===== src/rtl/jtpopeye_pkg.sv =====
// Shared definitions for the Popeye text-layer RAM arbiter: write-buffer state
// encoding, slot constants and the scan-address helper.
package jtpopeye_pkg;

    localparam logic [1:0] ST_IDLE  = 2'd0;
    localparam logic [1:0] ST_FULL  = 2'd1;
    localparam logic [1:0] ST_STALL = 2'd2;

    localparam logic [2:0] SCAN_SLOT_DEF = 3'd5;
    localparam logic [7:0] VBL_START_DEF = 8'd224;

    // Fetch targets the next character cell; the column wraps inside the row.
    function automatic logic [9:0] scan_addr(input logic [7:0] h, input logic [7:0] v);
        logic [4:0] col;
        col = h[7:3] + 5'd1;
        return {v[7:3], col};
    endfunction

endpackage


===== src/rtl/jtpopeye_txt_wbuf.sv =====
// One-entry posted write buffer for CPU text-RAM writes: captures each bus
// access once, holds it until a free slot commits it, stalls on overflow.
module jtpopeye_txt_wbuf
    import jtpopeye_pkg::*;
#(
    parameter int AW = 10,
    parameter int DW = 8
) (
    input  logic          clk,
    input  logic          rst_n,
    input  logic          cpu_cen_i,
    input  logic          cpu_req_i,
    input  logic [AW:0]   cpu_addr_i,
    input  logic [DW-1:0] cpu_din_i,
    input  logic          commit_i,
    output logic [AW:0]   buf_addr_o,
    output logic [DW-1:0] buf_data_o,
    output logic          full_o,
    output logic          cpu_wait_n_o
);

    logic [1:0]    state_q, state_d;
    logic          seen_q, seen_d;
    logic          wait_n_q, wait_n_d;
    logic [AW:0]   addr_q, addr_d;
    logic [DW-1:0] data_q, data_d;
    logic          new_acc;
    logic          load;

    assign new_acc = cpu_cen_i & cpu_req_i & ~seen_q;

    always_comb begin
        // NOTE: every output of this block gets a default first so no path can infer a latch.
        state_d  = state_q;
        wait_n_d = wait_n_q;
        load     = 1'b0;
        case (state_q)
            ST_IDLE: begin
                if (new_acc) begin
                    load    = 1'b1;
                    state_d = ST_FULL;
                end
            end
            ST_FULL: begin
                if (commit_i) begin
                    // Old entry leaves as the new one arrives: no stall needed.
                    if (new_acc) load = 1'b1;
                    else         state_d = ST_IDLE;
                end else if (new_acc) begin
                    state_d  = ST_STALL;
                    wait_n_d = 1'b0;
                end
            end
            ST_STALL: begin
                if (commit_i) begin
                    wait_n_d = 1'b1;
                    if (cpu_req_i) begin
                        load    = 1'b1;
                        state_d = ST_FULL;
                    end else begin
                        state_d = ST_IDLE;
                    end
                end else if (cpu_cen_i && !cpu_req_i) begin
                    // Aborted bus cycle: the pending access is simply dropped.
                    state_d  = ST_FULL;
                    wait_n_d = 1'b1;
                end
            end
            default: begin
                state_d  = ST_IDLE;
                wait_n_d = 1'b1;
            end
        endcase
    end

    always_comb begin
        seen_d = seen_q;
        if (load)                         seen_d = 1'b1;
        else if (cpu_cen_i && !cpu_req_i) seen_d = 1'b0;
    end

    assign addr_d = load ? cpu_addr_i : addr_q;
    assign data_d = load ? cpu_din_i  : data_q;

    always_ff @(posedge clk or negedge rst_n) begin
        if (!rst_n) begin
            // NOTE: the payload is reset along with the control state so a discarded
            // entry never leaves stale data visible after reset.
            state_q  <= ST_IDLE;
            seen_q   <= 1'b0;
            wait_n_q <= 1'b1;
            addr_q   <= '0;
            data_q   <= '0;
        end else begin
            // NOTE: sequential state uses non-blocking assignments only.
            state_q  <= state_d;
            seen_q   <= seen_d;
            wait_n_q <= wait_n_d;
            addr_q   <= addr_d;
            data_q   <= data_d;
        end
    end

    assign buf_addr_o   = addr_q;
    assign buf_data_o   = data_q;
    assign full_o       = (state_q != ST_IDLE);
    assign cpu_wait_n_o = wait_n_q;

endmodule


===== src/rtl/jtpopeye_txt_arb.sv =====
// Text-layer RAM arbiter: scan fetches own fixed slots of each character cell,
// buffered CPU writes are committed in the remaining slots or during blank.
module jtpopeye_txt_arb
    import jtpopeye_pkg::*;
#(
    parameter int         AW        = 10,
    parameter int         DW        = 8,
    parameter logic [7:0] VBL_START = VBL_START_DEF,
    parameter logic [2:0] SCAN_SLOT = SCAN_SLOT_DEF
) (
    input  logic          clk,
    input  logic          rst_n,
    input  logic          pxl_cen,
    input  logic          cpu_cen,
    input  logic [7:0]    H,
    input  logic [7:0]    V,
    input  logic          cpu_req,
    input  logic [AW:0]   cpu_addr,
    input  logic [DW-1:0] cpu_din,
    output logic          cpu_wait_n,
    output logic [AW-1:0] ram_addr,
    output logic [DW-1:0] ram_din,
    output logic          ram_we_v,
    output logic          ram_we_c,
    output logic          scan_slot
);

    logic          scan_own;
    logic          commit;
    logic [AW:0]   buf_addr;
    logic [DW-1:0] buf_data;
    logic          buf_full;

    logic [AW-1:0] ram_addr_q;
    logic [DW-1:0] ram_din_q;
    logic          we_v_q, we_c_q, scan_slot_q;

    // The fetch slot and the one after it are reserved while the beam is visible.
    assign scan_own = ((H[2:0] == SCAN_SLOT) || (H[2:0] == SCAN_SLOT + 3'd1)) && (V < VBL_START);
    assign commit   = pxl_cen & buf_full & ~scan_own;

    jtpopeye_txt_wbuf #(
        .AW (AW),
        .DW (DW)
    ) u_wbuf (
        .clk          (clk),
        .rst_n        (rst_n),
        .cpu_cen_i    (cpu_cen),
        .cpu_req_i    (cpu_req),
        .cpu_addr_i   (cpu_addr),
        .cpu_din_i    (cpu_din),
        .commit_i     (commit),
        .buf_addr_o   (buf_addr),
        .buf_data_o   (buf_data),
        .full_o       (buf_full),
        .cpu_wait_n_o (cpu_wait_n)
    );

    always_ff @(posedge clk or negedge rst_n) begin
        if (!rst_n) begin
            ram_addr_q  <= '0;
            ram_din_q   <= '0;
            we_v_q      <= 1'b0;
            we_c_q      <= 1'b0;
            scan_slot_q <= 1'b0;
        end else if (pxl_cen) begin
            if (commit) begin
                ram_addr_q  <= buf_addr[AW-1:0];
                ram_din_q   <= buf_data;
                we_v_q      <= ~buf_addr[AW];
                we_c_q      <= buf_addr[AW];
                scan_slot_q <= 1'b0;
            end else begin
                ram_addr_q  <= scan_addr(H, V);
                we_v_q      <= 1'b0;
                we_c_q      <= 1'b0;
                scan_slot_q <= scan_own;
            end
        end
    end

    assign ram_addr  = ram_addr_q;
    assign ram_din   = ram_din_q;
    assign ram_we_v  = we_v_q;
    assign ram_we_c  = we_c_q;
    assign scan_slot = scan_slot_q;

endmodule


===== config.mk =====
export PLATFORM = ihp-sg13g2
export DESIGN_NAME = jtpopeye_txt_arb
export DESIGN_NICKNAME = d
export VERILOG_FILES = /design/src/rtl/jtpopeye_pkg.sv /design/src/rtl/jtpopeye_txt_wbuf.sv /design/src/rtl/jtpopeye_txt_arb.sv
export SDC_FILE = /design/constraint.sdc
export NUM_CORES = 1
export LEC_CHECK = 0
export ABC_AREA = 0
export BUFFER_PORTS_ARGS = -buffer_cell sg13g2_buf_2
export CAP_MARGIN = 15
export CELL_PAD_IN_SITES_DETAIL_PLACEMENT = 0
export CELL_PAD_IN_SITES_GLOBAL_PLACEMENT = 2
export CORE_UTILIZATION = 36
export DETAILED_ROUTE_END_ITERATION = 8
export PLACE_DENSITY_LB_ADDON = 0.1
export SLEW_MARGIN = 20
export SYNTH_ARGS = -nofsm -noshare
export SYNTH_HDL_FRONTEND = slang
export SYNTH_SLANG_ARGS = --single-unit

===== constraint.sdc =====
create_clock -name clk -period 1.3 [get_ports clk]
set_clock_uncertainty 0.15 [all_clocks]
set_input_delay 0 -clock clk [delete_from_list [all_inputs] [get_ports clk]]
set_output_delay 0 -clock clk [all_outputs]
set_load 0.01 [all_outputs]

==> results of run 1 <==
[logic make-up after synthesis]
| kind of cell | share of synthesized area |
|---|---|
| AOI/OAI and AO/OA | 0.0883 |
| xor gates and xnor gates | 0.0206 |
| DFF | 0.611 |
| and+or+nand+nor | 0.0823 |
| muxes | 0.150 |
| buffers and inverters | 0.0483 |
[cells in the mapped netlist (2+ instances only)]
library cell  instances
a21o_1                3
a21oi_1               8
a22oi_1              10
and2_1                2
buf_8                 4
dfrbpq_1             44
inv_1                10
mux2_1               28
nand2_1               8
nand2b_1              5
nand3_1               2
nand4_1               3
nor2_1                3
nor2b_1               3
o21ai_1               7
xnor2_1               2
xor2_1                3
[worst paths after layout]
kind                                        end  cells past startpoint               from  slack, ps
max                        u_wbuf.buf_data_o[0]                      6  u_wbuf.state_q[1]         70
max in group asynchronous           ram_addr[5]                      4              rst_n        380
min in group asynchronous  u_wbuf.buf_data_o[3]                      2              rst_n        230
min                           u_wbuf.state_q[1]                      5            pxl_cen         30
max reg2reg                u_wbuf.buf_data_o[0]                      6  u_wbuf.state_q[1]         70
min reg2reg                         ram_addr[6]                      2        ram_addr[6]        150
[sequential cells by signal, summed over array words and instances, names as in the netlist]
register,flops
ram_addr,10
ram_din,8
u_wbuf.buf_data_o,8
u_wbuf.buf_addr_o,11
scan_slot,1
ram_we_v,1
u_wbuf.seen_q,1
ram_we_c,1
u_wbuf.cpu_wait_n_o,1
u_wbuf.state_q,2
[metrics by stage]
| stage | cells | setup TNS, ps | hold slack (ps) | utilization |
|---|---|---|---|---|
| 6_report | 278 | 0 | 28.5 | 0.525 |
| 5_1_grt | 278 | -105 | 58.9 | 0.525 |
| 4_1_cts | 278 | 0 | 16.4 | 0.524 |
| 3_5_place_dp | 226 | 0 | 29.2 | 0.439 |
| 3_3_place_gp | 226 | 0 | 21.4 | 0.439 |
| 2_1_floorplan | 156 | 0 | -53.0 | - |
[cell usage in the layout, fill, tap and decap left out]
cell type | netlist | layout
buf_2 | 0 | 62
dfrbpq_1 | 44 | 44
dlygate4sd3_1 | 0 | 39
mux2_1 | 28 | 28
inv_1 | 10 | 14
buf_1 | 1 | 12
buf_4 | 1 | 11
a22oi_1 | 10 | 10
nand2_1 | 8 | 8
a21oi_1 | 8 | 8
o21ai_1 | 7 | 7
nand2b_1 | 5 | 5
nand4_1 | 3 | 3
nor2_1 | 3 | 3
xor2_1 | 3 | 3
a21o_1 | 3 | 3
nor2b_1 | 3 | 2
xnor2_1 | 2 | 2
and2_1 | 2 | 2
nand3_1 | 2 | 2
nor2b_2 | 0 | 1
and2_2 | 1 | 1
a221oi_1 | 1 | 1
or2_1 | 1 | 1
nor2_2 | 1 | 1
nand2_2 | 1 | 1
mux2_2 | 1 | 1
or3_2 | 1 | 1
a21oi_2 | 1 | 1
and3_1 | 1 | 1
[final cells by class]
cell class	count	area share
clock inverters	4	0.00446
clock buffers	9	0.0267
repair buffers	115	0.269
inverters	10	0.0111
flip-flops and latches	44	0.441
multi-input cells	96	0.247
[per-layer routing]
metal,share of wire,track usage,vias up
Metal2,0.57,0.156,722
Metal4,0.015,0.000788,2
Metal3,0.42,0.0877,20
Metal5,0,0,-
Metal1,-,-,825
[tightest hold or removal path, delay by kind of cell]
family,cells,cell delay [ps]
AO/OA/AOI/OAI,2,130
buffers and inverters,3,240
[power by group through the flow]
stage | Combinational, mW | Clock [mW] | Sequential (mW)
final | 0.894 | 0.571 | 2.75
after CTS | 0.911 | 0.598 | 2.75
after floorplan | 0.476 | 0 | 2.77
after detailed placement | 0.830 | 0 | 2.77
after global placement | 0.810 | 0 | 2.75
after global routing | 0.992 | 0.639 | 2.80
[timing repair]
action                     4_1_cts  5_1_grt
hold endpoints to repair        38        0
gates cloned                     0        0
hold buffers                    39        0
setup endpoints to repair        6       15
gates resized for setup          1        3
==> flow_summary.toml, run 1 <==
[power]
powerDensity_nw_per_um2 = 862
p_switching_mw = 0.835
p_seq_frac = 0.652
internal-power_mw = 3.38
combPwrFrac = 0.212
sw_frac_of_total = 0.198
ir_worst_vdd_mv = 5.02
finalPower_mw = 4.21
p_leak_nw = 310
clkPwrFrac = 0.136

[critical_path]
critPathTopFamily = "buffers and inverters"
cp-start-kind = "register"
cp.arrival_ps = 1190
crit_fanout = 8
cp_cell_sequence = "inv_1 > nor2_1 > o21ai_1 > a21oi_2 > buf_4 > mux2_1"
crit_type = "register to register"
max_stage_delay_ps = 210
required_ps = 1260
critPathCaptureType = "register"
cp_num_buf_inv = 2
cp_slowest_cell = "dfrbpq_1"

[floorplan]
tap_cells = 0
start_util = 0.380
core_area_um2 = 9300
dieArea_um2 = 18000
core.rowCount = 25
ios = 62
die_y_um = 134
die_w_um = 134

[detailed_routing]
routed_wl_um = 7340
route.metal4.wl_um = 107
vias_per_cell = 5.64
postRouteAntennaNets = 0
route.vias.total = 1569
firstDrtPassIters = 4
drc = 0
wl_per_cell_um = 26.4
wl_metal2_um = 4170
wl_metal3_um = 3060
drtIter0Drc = 74

[clocking]
cts_max_level = 3
cts.root.buffer_cell = "buf_4"
clockBufferDepth = 2
cts_setup_buffers = 0
clk_latency_ps = 230
numCtsBuffers = 9
tritoncts = "built"
cts_sinks = 44
clkTransAtPathRegs_ps = 50

[timing]
tightest_slew_ps = 237
fmax_ghz = 0.816
period_needed_ps = 1230
setup_ws_ps = 74.7
rsz0062_at_grt = "true"
maxSlewHeadroom = 0.905
maxSlewViolCount = 0
finalHoldViolCount = 0
drv_fanout = 0
finalSetupViolations = 0
fin_crit_sh = 0.943

[placement]
gp_congestion = 0.501
place_ws_ps = 8.77
hpwlAfterDp_um = 5370
port_buffers = 58
place_area_um2 = 4080

[final_layout]
diodes = 0
drive_gt1_frac = 0.288
area_growth_pct = 38.4
num-nets-final = 316
multi_input_area_um2 = 1210
ff_latch_area_um2 = 2160
n_fill_cell = 537
final_cell_area_um2 = 4880

[logic_synthesis]
synthCells = 156
synth_seq_cells = 44
synth_top_area_frac = 0.611
yosysWarnings = 1
syn-num-nets = 196
synth_top_cell_by_area = "dfrbpq_1"
seq_area_frac_synth = 0.611
syn_area_um2 = 3530
syn_area_per_cell_um2 = 22.6
synthFlopType = "dfrbpq_1"
synth_area_leaders = "dfrbpq_1, mux2_1, a22oi_1"
synth_cell_types = 28

[grt]
antenna_found_initial = 0
grt_pass1_vias = 1756
grt_overflow = 0
grt_pass1_wl_um = 11500
grt_max_degree = 9
grt_usage = 0.0591

[min_path]
holdCritPathClass = "input port to register"

[outcome]
status = "finished, final reports clean"

[job]
drv_cap = 0
(Power assumes the default switching activity.)
==> run 2, diff against run 1 <==
--- a/config.mk
+++ b/config.mk
@@ -8,3 +8,2 @@
 export ABC_AREA = 0
-export BUFFER_PORTS_ARGS = -buffer_cell sg13g2_buf_2
 export CAP_MARGIN = 15
@@ -12,4 +11,6 @@
 export CELL_PAD_IN_SITES_GLOBAL_PLACEMENT = 2
-export CORE_UTILIZATION = 36
+export CORE_UTILIZATION = 42
+export CTS_CLUSTER_SIZE = 8
 export DETAILED_ROUTE_END_ITERATION = 8
+export DONT_BUFFER_PORTS = 1
 export PLACE_DENSITY_LB_ADDON = 0.1
--- a/constraint.sdc
+++ b/constraint.sdc
@@ -4,2 +4,2 @@
 set_output_delay 0 -clock clk [all_outputs]
-set_load 0.01 [all_outputs]
+set_load 0.05 [all_outputs]
==> run 2 against run 1 <==
Compared with the run above: total power is 3.5% higher; fmax is 2.2% lower; clock power hardly changed; die area is 11% lower; the flow now finishes with violations (fanout limit).
==> flow_summary.toml, run 2 (synthesized netlist as in run 1, its figures left out) <==
[final_layout]
final_cell_area_um2 = 4370
diodes = 0
layout_commonest_cell = "dfrbpq_1"
area_growth_pct = 23.8
layout_common_cells = "dfrbpq_1, dlygate4sd3_1, mux2_1"
final_cells = 214
largest_register_ffs = 11
num-nets-final = 252
drive_gt1_frac = 0.121

[grt]
grt_pass1_wl_um = 9950
antenna_found_initial = 0
grt_overflow = 0
grt_pass1_vias = 1398
grt_usage = 0.0595
grt_max_degree = 45

[detailed_routing]
firstDrtPassIters = 4
drc = 0
postRouteAntennaNets = 0
routed_wl_um = 6520
route.vias.total = 1276
drtIter0Drc = 73
wl_per_cell_um = 30.5
vias_per_cell = 5.96

[power]
powerDensity_nw_per_um2 = 997
ir_worst_vdd_mv = 4.37
p_leak_nw = 253

[clocking]
numCtsBuffers = 9
clkTransAtPathRegs_ps = 50
tritoncts = "built"
cts_setup_buffers = 0
cts_max_level = 3
cts.root.buffer_cell = "buf_4"
clockBufferDepth = 2
cts_sinks = 44
clk_latency_ps = 230

[floorplan]
ios = 62
die_y_um = 127
dieArea_um2 = 16000
core.rowCount = 23
tap_cells = 0
die_w_um = 127
core_area_um2 = 7930
start_util = 0.445

[critical_path]
crit_type = "input port to register"
crit_fanout = 6
cp.arrival_ps = 1230
r2r_cells = 6
critPathCaptureType = "register"
required_ps = 1270
cp-start-kind = "input port"

[placement]
place_area_um2 = 3500
hpwlAfterDp_um = 4580
dp_cells = 161
gp_congestion = 0.488
port_buffers = 0
place_ws_ps = 27.6

[timing]
tightest_slew_ps = 259
finalSetupViolations = 0
drv_fanout = 1
finalHoldViolCount = 0
rsz0062_at_grt = "false"
period_needed_ps = 1250
fin_crit_sh = 0.964
setup_tns_ps = 0
maxSlewHeadroom = 0.897
fmax_ghz = 0.798
maxSlewViolCount = 0
setup_ws_ps = 47.0

[min_path]
holdCritPathClass = "input port to register"
min_path_cells = 5

[outcome]
violations = "fanout limit"
status = "finished, violations left"

[job]
drv_cap = 0
## run 2: critical path: stages
cell	delay (ps)
dlygate4sd3_1	360
and2_2	90
a221oi_1	140
buf_1	150
buf_1	160
or3_2	130
nand3_1	70
a21o_1	110
## run 2: cell type report
type | count | area [µm²]
Multi-Input combinational cell | 96 | 1220
Inverter | 10 | 56.2
Clock inverter | 4 | 21.8
Fill cell | 421 | 3560
Sequential cell | 44 | 2160
Timing Repair Buffer | 51 | 787
Clock buffer | 9 | 131
## run 2: worst paths after layout
path	endpoint	startpoint	slack (ps)
max in group asynchronous	ram_din[6]	rst_n	680
worst max register to register	u_wbuf.buf_addr_o[2]	u_wbuf.seen_q	110
worst min register to register	ram_we_v	u_wbuf.buf_addr_o[10]	160
worst max-delay path	u_wbuf.state_q[0]	V[7]	50
min in group asynchronous	u_wbuf.cpu_wait_n_o	rst_n	280
worst min-delay path	u_wbuf.state_q[1]	pxl_cen	50
## run 2: timing repair
item	in CTS	in global routing
setup endpoints to repair	0	24
endpoints found under the hold margin	80	46
gates resized for setup	0	9
hold buffers	38	3
## run 2: stage by stage
stage                     utilization  hold WS (ps)  power (mW)
after floorplan                     -         -53.0        3.58
after global placement          0.442         -41.9        3.69
after detailed placement        0.442         -33.7        3.72
after CTS                       0.539          -286        4.37
after global routing            0.551          48.5        4.56
final                           0.551          46.1        4.36
## run 2: per-layer routing
layer	vias up	wire, µm	GRT usage
Metal3	13	2710	0.0918
Metal1	693	-	-
Metal4	0	65	0
Metal5	-	0	0
Metal2	570	3750	0.154
## run 2: power breakdown
group          switching [mW]  internal [mW]
Sequential              0.565           2.57
Combinational           0.246          0.407
Clock                   0.308          0.264
==> run 3, diff against run 2 <==
Settings changed: CORE_UTILIZATION 42 to 25.
==> run 3 against run 2 <==
Compared with the run above: the flow still finishes with violations (fanout limit); global-route usage shrank 1.7 points; register-to-register slack got worse by 50 ps; design area is 0.21% higher; clock-buffer cell count stayed put; critical path depth decreased by 1; sequential cell count stayed put; die area increased by 47%; total power grew 0.50%; combinational power increased by 2%; critical path type is now register to register; largest cell class unchanged.
==> flow_summary.toml, run 3 (synthesized netlist as in run 1, its figures left out) <==
[outcome]
status = "finished, violations left"
violations = "fanout limit"

[placement]
port_buffers = 0
gp_congestion = 0.533
dp_cells = 161
hpwlAfterDp_um = 4970

[detailed_routing]
route.vias.total = 1308
firstDrtPassIters = 4
drtIter0Drc = 28
drc = 0
wl_per_cell_um = 32.2
vias_per_cell = 6.14
postRouteAntennaNets = 0
routed_wl_um = 6860

[timing]
fmax_ghz = 0.808
fin_crit_sh = 0.952
finalHoldViolCount = 0
maxSlewViolCount = 0
tightest_slew_ps = 257
finalSetupViolations = 0
maxSlewHeadroom = 0.897
drv_fanout = 1
rsz0062_at_grt = "true"
setup_tns_ps = 0
period_needed_ps = 1240

[critical_path]
crit_fanout = 5
max_stage_delay_ps = 200
reg2reg_setup_slack_ps = 60
cp.arrival_ps = 1200
cp_num_buf_inv = 2
critPathCaptureType = "register"
cp-start-kind = "register"
crit_type = "register to register"
cp_cell_sequence = "nor2b_2 > nand2_1 > nand2b_2 > a21oi_2 > buf_8 > buf_4 > mux2_1"
r2r_start = "u_wbuf.seen_q"
required_ps = 1270
cp_slowest_cell = "dfrbpq_1"
r2r-end = "u_wbuf.buf_data_o[3]"
critPathTopFamily = "simple AND/OR/NAND/NOR gates"
r2r_cells = 7

[clocking]
tritoncts = "built"
cts_max_level = 3
clk_latency_ps = 230
clkTransAtPathRegs_ps = 50
cts_sinks = 44
cts.root.buffer_cell = "buf_4"
clockBufferDepth = 2
numCtsBuffers = 9

[final_layout]
layout_commonest_cell = "dfrbpq_1"
drive_gt1_frac = 0.136
ff_latch_area_um2 = 2160
multi_input_area_um2 = 1220
layout_common_cells = "dfrbpq_1, dlygate4sd3_1, mux2_1"
fin_util = 0.316
diodes = 0
largest_register_ffs = 11
num-nets-final = 251
area_growth_pct = 24.1
final_cells = 213
n_fill_cell = 890

[power]
powerDensity_nw_per_um2 = 1000
ir_worst_vdd_mv = 6.99
p_leak_nw = 623
finalPower_mw = 4.38

[floorplan]
die_y_um = 154
core_area_um2 = 13800
tap_cells = 0
start_util = 0.255
core.rowCount = 31
die_w_um = 154
ios = 62
dieArea_um2 = 23700

[grt]
grt_max_degree = 45
grt_pass1_vias = 1511
antenna_found_initial = 0
grt_pass1_wl_um = 10700
grt_usage = 0.0429
grt_overflow = 0

[min_path]
hold_path_end = "u_wbuf.state_q[1]"
min_path_cells = 5
holdCritPathClass = "input port to register"
hold_start = "pxl_cen"

[job]
drv_cap = 0
## run 3: cell types whose count changed in the layout (fill, tap and decap cells not counted), sizes merged
cell         previous run  this run
dlygate4sd3            39        37
buf                    21        22
## run 3: routing by layer
metal	wire, µm	track usage	vias to the layer above
Metal1	-	-	692
Metal2	3590	0.100	614
Metal3	3270	0.0739	2
Metal4	1	0	0
Metal5	0	0	-
## run 3: worst max path at each step
stage | startpoint | to | depth (start not counted)
after floorplan | u_wbuf.seen_q | u_wbuf.buf_addr_o[10] | 6
after global placement | u_wbuf.seen_q | u_wbuf.buf_data_o[3] | 6
after detailed placement | u_wbuf.seen_q | u_wbuf.buf_data_o[3] | 6
after CTS | u_wbuf.seen_q | u_wbuf.buf_data_o[3] | 6
after global routing | u_wbuf.seen_q | u_wbuf.buf_addr_o[7] | 7
final | u_wbuf.seen_q | u_wbuf.buf_data_o[3] | 7
## run 3: what timing repair did
| item | CTS | global route |
|---|---|---|
| setup buffers | 0 | 1 |
| pin swaps | 1 | 1 |
| hold buffers | 35 | 3 |
| setup endpoints to repair | 19 | 20 |
| resized for setup | 3 | 8 |
| endpoints found under the hold margin | 78 | 45 |
## run 3: report_power, final
group	internal, mW	switching [mW]
clock	0.264	0.312
combinational	0.415	0.248
sequential	2.57	0.571
## run 3: worst reg2reg max path, stage by stage (launching register included)
cell	delay (ps)
dfrbpq_1	200
nor2b_2	80
nand2_1	90
nand2b_2	130
a21oi_2	90
buf_8	90
buf_4	110
mux2_1	170
## run 3: per-stage QoR
| stage | hold slack, ps | area [µm²] | setup WS [ps] |
|---|---|---|---|
| after global placement | -39.2 | 3510 | -48.3 |
| final | 16.3 | 4380 | 62.8 |
| after floorplan | -53.0 | 3530 | 200 |
| after detailed placement | -38.8 | 3510 | -66.5 |
| after global routing | 40.0 | 4380 | -11.8 |
| after CTS | -279 | 4240 | -21.4 |
## run 3: cell type report
cell class / instances / area share
flip-flops and latches: 44 / 0.493
inverters: 10 / 0.0128
multi-input cells: 96 / 0.278
clock buffers: 9 / 0.0298
repair buffers: 50 / 0.182
clock inverters: 4 / 0.00497
